--- config.mk ---
export PLATFORM = ihp-sg13g2
export DESIGN_NAME = up_sequencer
export DESIGN_NICKNAME = d
export VERILOG_FILES = /design/src/rtl/up_pkg.sv /design/src/rtl/up_decode_rom.sv /design/src/rtl/up_sequencer.sv
export SDC_FILE = /design/constraint.sdc
export NUM_CORES = 1
export LEC_CHECK = 0
export ABC_CLOCK_PERIOD_IN_PS = 1100
export BUFFER_PORTS_ARGS = -buffer_cell sg13g2_buf_1
export CORE_MARGIN = 20
export CORE_UTILIZATION = 39
export DETAILED_ROUTE_END_ITERATION = 16
export PLACE_DENSITY = 0.75
export SLEW_MARGIN = 30
export SYNTH_ARGS = -nofsm -noshare
export SYNTH_HDL_FRONTEND = slang
export SYNTH_HIERARCHICAL = 1
export SYNTH_SLANG_ARGS = --single-unit
--- constraint.sdc ---
create_clock -name clock -period 1.1 [get_ports clock]
set_input_delay 0.055 -clock clock [delete_from_list [all_inputs] [get_ports clock]]
set_output_delay 0.055 -clock clock [all_outputs]
set_load 0.1 [all_outputs]
--- src/rtl/up_pkg.sv ---
// Shared state encoding, control-word layout and opcode map for the 4-bit uP
// control sequencer.
package up_pkg;

  localparam int unsigned SIG_W  = 13;
  localparam int unsigned OP_W   = 4;
  localparam int unsigned ALU_W  = 3;
  localparam int unsigned WAIT_W = 3;

  typedef enum logic [2:0] {
    S_IDLE  = 3'd0,
    S_FETCH = 3'd1,
    S_EXEC  = 3'd2,
    S_WAIT  = 3'd3,
    S_HALT  = 3'd4
  } state_t;

  // Bit positions inside the 13-bit control word
  localparam int unsigned SIG_LOAD_OUT   = 0;
  localparam int unsigned SIG_OE_OPRND   = 1;
  localparam int unsigned SIG_OE_IN      = 2;
  localparam int unsigned SIG_OE_ALU     = 3;
  localparam int unsigned SIG_WE_RAM     = 4;
  localparam int unsigned SIG_CS_RAM     = 5;
  localparam int unsigned SIG_S_LO       = 6;
  localparam int unsigned SIG_S_HI       = 8;
  localparam int unsigned SIG_LOAD_FLAGS = 9;
  localparam int unsigned SIG_LOAD_A     = 10;
  localparam int unsigned SIG_LOAD_PC    = 11;
  localparam int unsigned SIG_INC_PC     = 12;

  localparam logic [SIG_W-1:0] FETCH_WORD = 13'h1000;
  localparam logic [SIG_W-1:0] LOAD_MASK  = 13'h1E11;

  localparam logic [OP_W-1:0] OP_NOP  = 4'h0;
  localparam logic [OP_W-1:0] OP_LDI  = 4'h1;
  localparam logic [OP_W-1:0] OP_LDM  = 4'h2;
  localparam logic [OP_W-1:0] OP_STM  = 4'h3;
  localparam logic [OP_W-1:0] OP_ADD  = 4'h4;
  localparam logic [OP_W-1:0] OP_SUB  = 4'h5;
  localparam logic [OP_W-1:0] OP_AND  = 4'h6;
  localparam logic [OP_W-1:0] OP_OR   = 4'h7;
  localparam logic [OP_W-1:0] OP_XOR  = 4'h8;
  localparam logic [OP_W-1:0] OP_ADDM = 4'h9;
  localparam logic [OP_W-1:0] OP_IN   = 4'hA;
  localparam logic [OP_W-1:0] OP_OUT  = 4'hB;
  localparam logic [OP_W-1:0] OP_JMP  = 4'hC;
  localparam logic [OP_W-1:0] OP_JC   = 4'hD;
  localparam logic [OP_W-1:0] OP_JZ   = 4'hE;
  localparam logic [OP_W-1:0] OP_JNZ  = 4'hF;

  localparam logic [ALU_W-1:0] ALU_PASS = 3'd0;
  localparam logic [ALU_W-1:0] ALU_ADD  = 3'd1;
  localparam logic [ALU_W-1:0] ALU_SUB  = 3'd2;
  localparam logic [ALU_W-1:0] ALU_AND  = 3'd3;
  localparam logic [ALU_W-1:0] ALU_OR   = 3'd4;
  localparam logic [ALU_W-1:0] ALU_XOR  = 3'd5;

  // Exec word with every load strobe and the RAM write held off
  function automatic logic [SIG_W-1:0] hold_word(input logic [SIG_W-1:0] word);
    return word & ~LOAD_MASK;
  endfunction

endpackage

--- src/rtl/up_decode_rom.sv ---
// Combinational decode table: opcode plus flags to the 13-bit exec control word.
module up_decode_rom
  import up_pkg::*;
(
  input  logic [OP_W-1:0]  i_instr,
  input  logic             i_c_flag,
  input  logic             i_z_flag,
  output logic [SIG_W-1:0] o_word
);

  logic [SIG_W-1:0] w_word;
  logic             w_take;

  always_comb begin
    w_word = '0;
    w_take = 1'b0;
    case (i_instr)
      OP_LDI: begin
        w_word[SIG_OE_OPRND] = 1'b1;
        w_word[SIG_LOAD_A]   = 1'b1;
      end
      OP_LDM: begin
        w_word[SIG_CS_RAM] = 1'b1;
        w_word[SIG_LOAD_A] = 1'b1;
      end
      OP_STM: begin
        w_word[SIG_OE_ALU]         = 1'b1;
        w_word[SIG_WE_RAM]         = 1'b1;
        w_word[SIG_CS_RAM]         = 1'b1;
        w_word[SIG_S_HI:SIG_S_LO]  = ALU_PASS;
      end
      OP_ADD, OP_SUB, OP_AND, OP_OR, OP_XOR: begin
        w_word[SIG_OE_OPRND]   = 1'b1;
        w_word[SIG_LOAD_FLAGS] = 1'b1;
        w_word[SIG_LOAD_A]     = 1'b1;
        case (i_instr)
          OP_ADD:  w_word[SIG_S_HI:SIG_S_LO] = ALU_ADD;
          OP_SUB:  w_word[SIG_S_HI:SIG_S_LO] = ALU_SUB;
          OP_AND:  w_word[SIG_S_HI:SIG_S_LO] = ALU_AND;
          OP_OR:   w_word[SIG_S_HI:SIG_S_LO] = ALU_OR;
          default: w_word[SIG_S_HI:SIG_S_LO] = ALU_XOR;
        endcase
      end
      OP_ADDM: begin
        w_word[SIG_CS_RAM]        = 1'b1;
        w_word[SIG_S_HI:SIG_S_LO] = ALU_ADD;
        w_word[SIG_LOAD_FLAGS]    = 1'b1;
        w_word[SIG_LOAD_A]        = 1'b1;
      end
      OP_IN: begin
        w_word[SIG_OE_IN]  = 1'b1;
        w_word[SIG_LOAD_A] = 1'b1;
      end
      OP_OUT: begin
        w_word[SIG_OE_ALU]        = 1'b1;
        w_word[SIG_S_HI:SIG_S_LO] = ALU_PASS;
        w_word[SIG_LOAD_OUT]      = 1'b1;
      end
      OP_JMP:  w_take = 1'b1;
      OP_JC:   w_take = i_c_flag;
      OP_JZ:   w_take = i_z_flag;
      OP_JNZ:  w_take = ~i_z_flag;
      default: ;
    endcase
    // A taken jump loads the operand into the PC; an untaken one is a no-op
    if (w_take) begin
      w_word[SIG_OE_OPRND] = 1'b1;
      w_word[SIG_LOAD_PC]  = 1'b1;
    end
  end

  assign o_word = w_word;

endmodule

--- src/rtl/up_sequencer.sv ---
// Multi-cycle fetch/exec control sequencer with RAM wait states, run/halt,
// single-step and a retired-instruction counter.
module up_sequencer
  import up_pkg::*;
#(
  parameter int unsigned RAM_WAIT     = 3,
  parameter bit          RUN_AT_RESET = 1'b1,
  parameter int unsigned CNT_W        = 16
) (
  input  logic             clock,
  input  logic             reset,
  input  logic [OP_W-1:0]  instr,
  input  logic             c_flag,
  input  logic             z_flag,
  input  logic             run,
  input  logic             step,
  output logic [SIG_W-1:0] signals,
  output logic             phase,
  output logic             halted,
  output logic             mem_busy,
  output logic [CNT_W-1:0] retired
);

  state_t              r_state;
  logic [WAIT_W-1:0]   r_wait_cnt;
  logic                r_step_q;
  logic [CNT_W-1:0]    r_retired;

  state_t              w_state_nxt;
  state_t              w_done_state;
  logic [WAIT_W-1:0]   w_wait_nxt;
  logic                w_retire;
  logic [SIG_W-1:0]    w_exec_word;
  logic [SIG_W-1:0]    w_sig;
  logic                w_phase;
  logic                w_halted;
  logic                w_busy;
  logic                w_step_rise;

  up_decode_rom u_decode (
    .i_instr  (instr),
    .i_c_flag (c_flag),
    .i_z_flag (z_flag),
    .o_word   (w_exec_word)
  );

  always_ff @(posedge clock or posedge reset) begin
    if (reset) begin
      r_state    <= S_IDLE;
      r_wait_cnt <= '0;
      r_step_q   <= 1'b0;
      r_retired  <= '0;
    end else begin
      r_state    <= w_state_nxt;
      r_wait_cnt <= w_wait_nxt;
      r_step_q   <= step;
      if (w_retire) begin
        r_retired <= r_retired + CNT_W'(1);
      end
    end
  end

  assign w_step_rise  = step & ~r_step_q;
  assign w_done_state = run ? S_FETCH : S_HALT;

  // Next state and control word; loads only appear on an instruction's last exec cycle
  always_comb begin
    w_state_nxt = r_state;
    w_wait_nxt  = r_wait_cnt;
    w_retire    = 1'b0;
    w_sig       = '0;
    w_phase     = 1'b0;
    w_halted    = 1'b0;
    w_busy      = 1'b0;
    case (r_state)
      S_IDLE: begin
        w_state_nxt = RUN_AT_RESET ? S_FETCH : S_HALT;
      end
      S_FETCH: begin
        w_sig       = FETCH_WORD;
        w_state_nxt = S_EXEC;
      end
      S_EXEC: begin
        w_phase = 1'b1;
        if (w_exec_word[SIG_CS_RAM] && (RAM_WAIT != 0)) begin
          w_sig       = hold_word(w_exec_word);
          w_wait_nxt  = WAIT_W'(RAM_WAIT - 1);
          w_state_nxt = S_WAIT;
        end else begin
          w_sig       = w_exec_word;
          w_retire    = 1'b1;
          w_state_nxt = w_done_state;
        end
      end
      S_WAIT: begin
        w_phase = 1'b1;
        w_busy  = 1'b1;
        if (r_wait_cnt != '0) begin
          w_sig      = hold_word(w_exec_word);
          w_wait_nxt = r_wait_cnt - WAIT_W'(1);
        end else begin
          w_sig       = w_exec_word;
          w_retire    = 1'b1;
          w_state_nxt = w_done_state;
        end
      end
      S_HALT: begin
        w_halted = 1'b1;
        if (run || w_step_rise) begin
          w_state_nxt = S_FETCH;
        end
      end
      default: begin
        w_state_nxt = S_IDLE;
      end
    endcase
  end

  // Reset forces every output low without waiting for a clock edge
  assign signals  = reset ? '0 : w_sig;
  assign phase    = reset ? 1'b0 : w_phase;
  assign halted   = reset ? 1'b0 : w_halted;
  assign mem_busy = reset ? 1'b0 : w_busy;
  assign retired  = r_retired;

endmodule

==> results by group, run 1 <==
Route
  • Iteration-0 DRC count of the detailed router: 47
  • Metal2 WL: 3211 um
  • Vias after detailed routing: 1341
  • DR top layer: Metal4
  • Final ANT Viol Nets: 0
  • DR WL/cell: 21.94 um
  • DRC viols: 0
  • Router iterations before antenna repair: 4
  • Metal3 Wirelength: 1965 um
  • Vias per inst: 5.634
  • Drt total wl: 5222 um
  • Metal4 WL: 45 um

Global route
  • First-pass GRT wire length: 8388 um
  • Global route total overflow: 0
  • GRT Overall Usage: 5.061%
  • Initial antenna violation count: 0
  • Vias in the first global route: 1355
  • Pin count of the biggest net entering global routing: 9

STA
  • Max Slew Vio Count: 0
  • Max_slew headroom: 83.06%
  • Hold WS: 190.5 ps
  • Period Utilization, post-route: 96.78%
  • Post-layout min period: 1065 ps
  • F_max: 0.9394 GHz
  • Fin. Hold Viols: 0
  • Worst-Margin Slew: 424.8 ps
  • Clock Skew: 3.602 ps
  • Number of max-fanout violations in the final report: 0
  • RSZ-0062 raised after global routing: yes
  • Setup Viol. Count Final: 0

Power
  • Lkg Pwr: 191.4 nW
  • VDD IR max: 0.01273 V
  • Combinational Power Share: 44.1%
  • P per Cell Area: 991.8 mW/mm2
  • Sequential share of power: 44.9%
  • Switching part of the total: 37.90%
  • Internal power: 2.106 mW
  • Sw Pwr: 1.286 mW
  • Clock share of power: 11.0%
  • Total power: 3.392 mW

Worst setup path
  • Crit-path max FO: 5
  • Crit start category: register
  • WS Path Type: reg2out
  • Crit. End Element: primary output
  • WP data required: 1040 ps
  • Worst Path Arrival: 1010 ps

Final layout
  • Final Non-Filler Cells: 238
  • Fillers: 362
  • Commonest non-fill, non-tap cells in the layout: 44 x buf_1, 17 x xnor2_1, 15 x buf_8, 14 x and2_2, 14 x dfrbpq_2
  • Area growth syn-to-layout: 31.54%
  • ANT cells: 0
  • Sequential cell area: 0.001152 mm2
  • Most common cell after layout, fill and taps aside: buf_1
  • Area of the multi-input gates: 0.001334 mm2
  • Layout cell share with drive strength beyond 1: 27.31%
  • Final nets: 247

Floorplan
  • Initial core utilization: 42.40%
  • Core area: 0.006133 mm2
  • Die height: 121.7 um
  • # Taps: 0
  • Die Wd: 121.7 um
  • Rows: 20
  • Die footprint: 0.01480 mm2
  • # IOs: 42

Yosys
  • Yosys top cell by area: dfrbpq_1
  • Library cells used by synthesis: 30
  • Synth area leaders: dfrbpq_1 43%, xnor2_1 9.5%, and2_1 6.3%
  • Ys Warns: 4
  • Yosys top cell area share: 43.34%
  • Sequential fraction of the synthesis area: 43.34%
  • Post-Synthesis Cell Area: 0.002600 mm2
  • Synthesized area per cell: 15.38 um2
  • Synth Instances: 169
  • Post-Syn Nets: 179
  • #FFs+latches synth: 23

Clock network
  • Worst-Skew Late Latency: 190 ps
  • Cts bufs inserted: 5
  • Clk root buf: buf_4
  • TritonCTS clock tree: done
  • Clock buffer depth: 2
  • Clk slew on worst S/H paths: 50 ps
  • Clock Sinks: 23
  • CTS H-tree lvls: 2

Place
  • Buffers on Ports: 41
  • HPWL after detailed placement: 4132 um
  • GPL Wtd Cong: 0.4769
  • Inst Count DP: 225

Min path
  • Worst min path class: in2async

Job
  • Maxcap violations: 0

Status
  • Status: finished clean
## power groups by stage
stage                     combinational, mW  clock (mW)  sequential, mW
after floorplan                       0.873           0            1.78
after global placement                 1.41           0            1.52
after detailed placement               1.43           0            1.52
after CTS                              1.47       0.382            1.51
after global routing                   1.60       0.409            1.54
final                                  1.50       0.374            1.52
## synth_stat cells (all sizes together)
| cell type | n |
|---|---|
| dfrbpq | 23 |
| and2 | 18 |
| xnor2 | 17 |
| nor2 | 13 |
| nand2 | 12 |
| nand2b | 12 |
| inv | 11 |
| nand4 | 11 |
| a21oi | 9 |
| nand3 | 9 |
| nor3 | 8 |
| buf | 6 |
| nor2b | 4 |
| o21ai | 4 |
| a21o | 2 |
| a221oi | 2 |
| or2 | 2 |
| a22oi | 1 |
| and3 | 1 |
| mux2 | 1 |
| nand3b | 1 |
| or3 | 1 |
| tielo | 1 |
## worst paths after layout
path                       cells past startpoint  slack, ps       endpoint   startpoint
min in group clock                             1        280    retired[15]  retired[15]
max in group asynchronous                      4        590    retired[12]        reset
setup / recovery                               5         40     signals[4]   r_state[0]
setup reg to reg                               6         50     retired[8]   r_state[0]
hold / removal                                 2        190  r_wait_cnt[1]        reset
hold reg to reg                                1        280    retired[15]  retired[15]
## final cells by class
cell class	instances	area share (%)
inverters	11	1.751
clock buffers	7	2.546
flip-flops and latches	23	33.69
repair buffers	67	22.65
multi-input cells	128	38.99
clock inverters	1	0.1592
tie cells	1	0.2122
## registers in the layout (all words and copies together), names as in the netlist
register and cells:
retired 16, r_wait_cnt 3, r_step_q 1, r_state 3
## layer usage
layer   vias to the layer above  track usage (%)
Metal4                        0                0
Metal2                      607            14.07
Metal1                      715                -
Metal3                       19            7.052
Metal5                        -                0
## cell families after synthesis
family,synth area share (%)
compound gates,7.117
xor+xnor,9.491
buf+inv,6.769
flops,43.34
mux,0.7676
other cells,0.2791
simple gates,32.24
## per-stage QoR
step	utilization, %	setup TNS [ps]	instance area (um2)	setup slack (ps)
2_1_floorplan	-	-1560	2651	-182.5
3_3_place_gp	52.96	0	3248	68.13
3_5_place_dp	52.96	0	3248	20.00
4_1_cts	55.30	0	3391	3.076
5_1_grt	55.77	-129.7	3420	-24.05
6_report	55.77	0	3420	35.46
## worst max-delay path, cell delays in order, from the launching register on
cell and delay [ps]:
dfrbpq_2 200, nor2b_2 130, a21o_2 130, and2_2 120, and2_2 120, buf_8 110
## what timing repair did
item,in CTS,in global routing
setup buffers,2,1
resized for setup,1,7
setup endpoints to repair,13,27
gates cloned,0,0
endpoints found under the hold margin,2,0
pin swaps,1,3
hold buffers,2,0
(Power assumes the default switching activity.)
==> run 2: changes to the inputs <==
- BUFFER_PORTS_ARGS: -buffer_cell sg13g2_buf_1 -> not set
- DONT_BUFFER_PORTS: not set -> 1
- PLACE_DENSITY: 0.75 -> 0.68
- SLEW_MARGIN: 30 -> not set
==> results by group, run 2 (synthesis gave the netlist of run 1 again) <==
Status
  • Status: finished clean

Global route
  • Pin count of the biggest net entering global routing: 10 (+1)
  • Vias in the first global route: 1392 (+2.7%)
  • GR Layer Usage Metal4: 0.03264% (+0.033 points)
  • Metal3 Use GR: 7.922% (+0.87 points)
  • Initial antenna violation count: 0 (unchanged)
  • First-pass GRT wire length: 8769 um (+4.5%)
  • Global route total overflow: 0 (unchanged)
  • GRT Metal2 Usage: 14.82% (+0.75 points)
  • GRT Overall Usage: 5.479% (+0.42 points)
  • Layer with the highest usage: Metal2

Place
  • Buffers on Ports: 0 (-100%)
  • HPWL after detailed placement: 4514 um (+9.2%)
  • GPL Wtd Cong: 0.5107 (+7.1%)
  • Pre-CTS setup slack: 57.18 ps (+37.18 ps)
  • Post-DP Area: 0.003382 mm2 (+4.1%)

Job
  • Maxcap violations: 0 (unchanged)

Floorplan
  • Die height: 121.7 um (unchanged)
  • Die footprint: 0.01480 mm2 (unchanged)
  • # IOs: 42 (unchanged)
  • Die Wd: 121.7 um (unchanged)
  • Initial core utilization: 42.40% (unchanged)
  • Core area: 0.006133 mm2 (unchanged)
  • # Taps: 0 (unchanged)
  • Rows: 20 (unchanged)

Power
  • P per Cell Area: 954.5 mW/mm2 (-3.8%)
  • Lkg Pwr: 192.2 nW (+0.43%)
  • VDD IR max: 0.01564 V (+23%)

Route
  • DR WL/cell: 24.99 um (+14%)
  • Iteration-0 DRC count of the detailed router: 87 (+85%)
  • Metal3 Wirelength: 2282 um (+16%)
  • Vias per inst: 5.948 (+5.6%)
  • Drt total wl: 5723 um (+9.6%)
  • Metal2 WL: 3257 um (+1.4%)
  • Router iterations before antenna repair: 4 (unchanged)
  • DRC viols: 0 (unchanged)
  • Vias after detailed routing: 1362 (+1.6%)
  • Metal4 WL: 183 um (+310%)
  • Final ANT Viol Nets: 0 (unchanged)

STA
  • PnR worst setup slack: 39.69 ps (+4.226 ps)
  • Clock Skew: 7.359 ps (+3.757 ps)
  • Max Slew Vio Count: 0 (unchanged)
  • RSZ-0062 raised after global routing: yes
  • Period Utilization, post-route: 96.39% (-0.38 points)
  • Max_slew headroom: 81.75% (-1.3 points)
  • F_max: 0.9431 GHz (+0.40%)
  • TNS Setup: 0 ps (unchanged)
  • Post-layout min period: 1060 ps (-4.226 ps)
  • Worst-Margin Slew: 457.6 ps (+32.76 ps)
  • Fin. Hold Viols: 0 (unchanged)
  • Number of max-fanout violations in the final report: 0 (unchanged)
  • Setup Viol. Count Final: 0 (unchanged)

Worst setup path
  • CP startpoint: r_state[0]
  • FF-to-FF path depth: 6 (unchanged)
  • Crit. End Element: primary output
  • WS Path Type: reg2out
  • Crit-path max FO: 5 (unchanged)
  • Crit start category: register
  • Worst Path Arrival: 1010 ps (about the same)
  • WP data required: 1040 ps (about the same)
  • RR Startpoint: r_state[0]

Clock network
  • Cts bufs inserted: 5 (unchanged)
  • Clk slew on worst S/H paths: 40 ps (about the same)
  • CTS H-tree lvls: 2 (unchanged)
  • Clk root buf: buf_4
  • Worst-Skew Late Latency: 190 ps (about the same)
  • Clock Sinks: 23 (unchanged)
  • Clock buffer depth: 2 (unchanged)
  • TritonCTS clock tree: done

Final layout
  • Final nets: 238 (-3.6%)
  • Sequential cell area: 0.001150 mm2 (-0.16%)
  • Area growth syn-to-layout: 39.57%
  • Fillers: 315 (-13%)
  • Commonest non-fill, non-tap cells in the layout: 36 x buf_1, 17 x xnor2_1, 14 x and2_2, 13 x buf_16, 13 x dfrbpq_2
  • Layout cell share with drive strength beyond 1: 27.51% (+0.20 points)
  • Area of the multi-input gates: 0.001332 mm2 (-0.14%)
  • Design area: 0.003629 mm2 (+6.1%)
  • Largest register FFs: 16 (unchanged)
  • ANT cells: 0 (unchanged)
  • Most common cell after layout, fill and taps aside: buf_1

Min path
  • Worst hold path depth: 2
  • Hold Path Origin: run
  • Worst min path class: in2reg
run 2: cell type report:
type / instances / area share, %
multi-input cells: 128 / 36.70
flip-flops and latches: 23 / 31.70
repair buffers: 58 / 27.20
clock buffers: 7 / 2.400
inverters: 11 / 1.650
tie cells: 1 / 0.2000
clock inverters: 1 / 0.1500
run 2: worst max-delay path: stages, from the launching register on:
cell,delay [ps]
dfrbpq_2,210
nor2b_2,120
a21o_2,120
and2_2,130
and2_2,140
buf_16,100
run 2: power breakdown:
part           switching (mW)  internal [mW]
clock network           0.177          0.191
logic                    1.03          0.577
registers              0.0994           1.39
total                    1.30           2.16
run 2: worst paths after layout:
path | endpoint | slack [ps]
worst max-delay path | signals[0] | 40
worst min-delay path | r_state[0] | 50
worst max register to register | r_wait_cnt[0] | 50
worst min register to register | r_wait_cnt[2] | 280
max in group asynchronous | retired[13] | 690
min in group asynchronous | r_wait_cnt[1] | 110
run 2: through the flow:
step / instances / hold WS [ps] / utilization [%] / power [mW]
after floorplan: 169 / 87.23 / - / 2.653
after global placement: 207 / 87.83 / 55.15 / 2.944
after detailed placement: 207 / 87.91 / 55.15 / 3.003
after CTS: 220 / 38.77 / 57.63 / 3.417
after global routing: 229 / 37.45 / 59.17 / 3.606
final: 229 / 45.79 / 59.17 / 3.464
run 2: what timing repair did:
item                                    in CTS  in global routing
pin swaps                                    1                  5
endpoints found under the setup margin      13                 20
hold endpoints to repair                     3                  0
hold buffers                                 2                  0
resized for setup                            2                  5
setup buffers                                3                  9
gates cloned                                 0                  0
run 2: per-layer routing:
layer | vias up | part of all wire (%)
Metal5 | - | 0
Metal4 | 0 | 3.2
Metal2 | 631 | 57
Metal3 | 33 | 40
Metal1 | 698 | -
==> run 3: changes to the inputs <==
- CORE_MARGIN: 20 -> 24
- CTS_CLUSTER_DIAMETER: not set -> 40
==> results by group, run 3 (synthesis gave the netlist of run 1 again) <==
Status
  • Status: finished clean

STA
  • Max_slew headroom: 81.23% (-0.52 points)
  • Period Utilization, post-route: 95.93% (-0.46 points)
  • Post-layout min period: 1055 ps (-5.026 ps)
  • TNS Setup: 0 ps (unchanged)
  • Number of max-fanout violations in the final report: 0 (unchanged)
  • Fin. Hold Viols: 0 (unchanged)
  • Hold WS: 57.45 ps (+11.66 ps)
  • F_max: 0.9476 GHz (+0.48%)
  • Clock Skew: 5.475 ps (-1.883 ps)
  • Max Slew Vio Count: 0 (unchanged)
  • Worst-Margin Slew: 470.6 ps (+13.02 ps)
  • Setup Viol. Count Final: 0 (unchanged)
  • RSZ-0062 raised after global routing: yes

Floorplan
  • Die Wd: 129.7 um (+6.6%)
  • Die footprint: 0.01681 mm2 (+14%)
  • Initial core utilization: 42.15% (-0.25 points)
  • # Taps: 0 (unchanged)
  • Core area: 0.006169 mm2 (+0.59%)
  • Rows: 20 (unchanged)
  • Die height: 129.7 um (+6.6%)
  • # IOs: 42 (unchanged)

Worst setup path
  • Slowest-stage cell, CP: dfrbpq_1
  • WP data required: 1040 ps (about the same)
  • WS Path Type: reg2out
  • Crit. End Element: primary output
  • Crit-path max cell delay: 210 ps (about the same)
  • FF-to-FF setup slack: 80 ps (+30 ps)
  • Critical-path cell list: nand2b_2 -> nor2_2 -> buf_1 -> and2_2 -> buf_16
  • Crit start category: register
  • Crit-path max FO: 5 (unchanged)
  • Worst Path Arrival: 1000 ps (about the same)

Power
  • Lkg Pwr: 199.3 nW (+3.7%)
  • P per Cell Area: 965.6 mW/mm2 (+1.2%)
  • Total power: 3.450 mW (-0.40%)
  • VDD IR max: 0.006336 V (-59%)

Global route
  • Pin count of the biggest net entering global routing: 10 (unchanged)
  • Initial antenna violation count: 0 (unchanged)
  • First-pass GRT wire length: 8942 um (+2.0%)
  • Global route total overflow: 0 (unchanged)
  • GRT Overall Usage: 4.676% (-0.80 points)
  • Vias in the first global route: 1339 (-3.8%)

Final layout
  • Area growth syn-to-layout: 37.40%
  • Most common cell after layout, fill and taps aside: buf_1
  • Design area: 0.003573 mm2 (-1.6%)
  • Largest register FFs: 16 (unchanged)
  • Final nets: 229 (-3.8%)
  • Commonest non-fill, non-tap cells in the layout: 28 x buf_1, 17 x xnor2_1, 14 x and2_2, 13 x buf_16, 13 x dfrbpq_2
  • ANT cells: 0 (unchanged)
  • Layout cell share with drive strength beyond 1: 28.64% (+1.1 points)

Clock network
  • Worst-Skew Late Latency: 190 ps (about the same)
  • Clk root buf: buf_4
  • Cts bufs inserted: 5 (unchanged)
  • Clock Sinks: 23 (unchanged)
  • Clock buffer depth: 2 (unchanged)
  • Clk slew on worst S/H paths: 50 ps (about the same)
  • CTS H-tree lvls: 2 (unchanged)
  • TritonCTS clock tree: done

Place
  • HPWL after detailed placement: 4663 um (+3.3%)
  • Post-DP Area: 0.003377 mm2 (-0.16%)
  • GPL Wtd Cong: 0.4893 (-4.2%)
  • Buffers on Ports: 0 (unchanged)

Job
  • Maxcap violations: 0 (unchanged)

Route
  • Drt total wl: 5728 um (about the same)
  • DRC viols: 0 (unchanged)
  • DR WL/cell: 26.04 um (+4.2%)
  • Vias after detailed routing: 1313 (-3.6%)
  • Vias per inst: 5.968 (+0.35%)
  • Iteration-0 DRC count of the detailed router: 42 (-52%)
  • Final ANT Viol Nets: 0 (unchanged)
  • Router iterations before antenna repair: 4 (unchanged)

Min path
  • Worst min path class: in2reg
==> run 3: layout make-up <==
type,instances,area (um2)
multi-input cells,128,1337
repair buffers,49,925.3
clock inverters,1,5.443
inverters,11,59.88
clock buffers,7,87.09
tie cells,1,7.258
fillers,320,2596
flip-flops and latches,23,1150
==> run 3: worst paths after layout <==
| check | startpoint | to | cells after the start |
|---|---|---|---|
| worst max-delay path | r_state[2] | signals[7] | 5 |
| worst min-delay path | run | r_state[0] | 2 |
| worst max register to register | retired[1] | retired[7] | 4 |
| worst min register to register | retired[15] | retired[15] | 1 |
| max in group asynchronous | reset | retired[10] | 3 |
| min in group asynchronous | reset | retired[3] | 1 |
==> run 3: routing by layer <==
| layer | routed length, um | track usage (%) | up-vias |
|---|---|---|---|
| Metal5 | 0 | 0 | - |
| Metal4 | 176 | 0.3189 | 0 |
| Metal3 | 2231 | 6.595 | 20 |
| Metal2 | 3320 | 12.52 | 608 |
| Metal1 | - | - | 685 |
==> run 3: worst max-delay path: cells and delay by family, from the launching register on <==
family | cells | cell delay [ps]
and+or+nand+nor | 3 | 370
buffers and inverters | 2 | 230
DFF | 1 | 210
==> run 3: what timing repair did <==
action	in CTS	in global routing
hold endpoints to repair	3	0
pin swaps	2	3
hold buffers	2	0
gates resized for setup	1	6
setup endpoints to repair	10	21
setup buffers	4	1
==> run 3: where the power goes <==
group | switching [mW] | internal (mW)
clock network | 0.190 | 0.191
logic | 0.997 | 0.578
registers | 0.101 | 1.39
==> run 3: through the flow <==
step                setup slack [ps]  util [%]  instances
floorplan                     -182.5         -        169
global placement               92.42     54.74        205
detailed placement             34.90     54.74        205
CTS                            15.61     57.29        219
global route                  -38.72     57.91        220
finish                         44.72     57.91        220
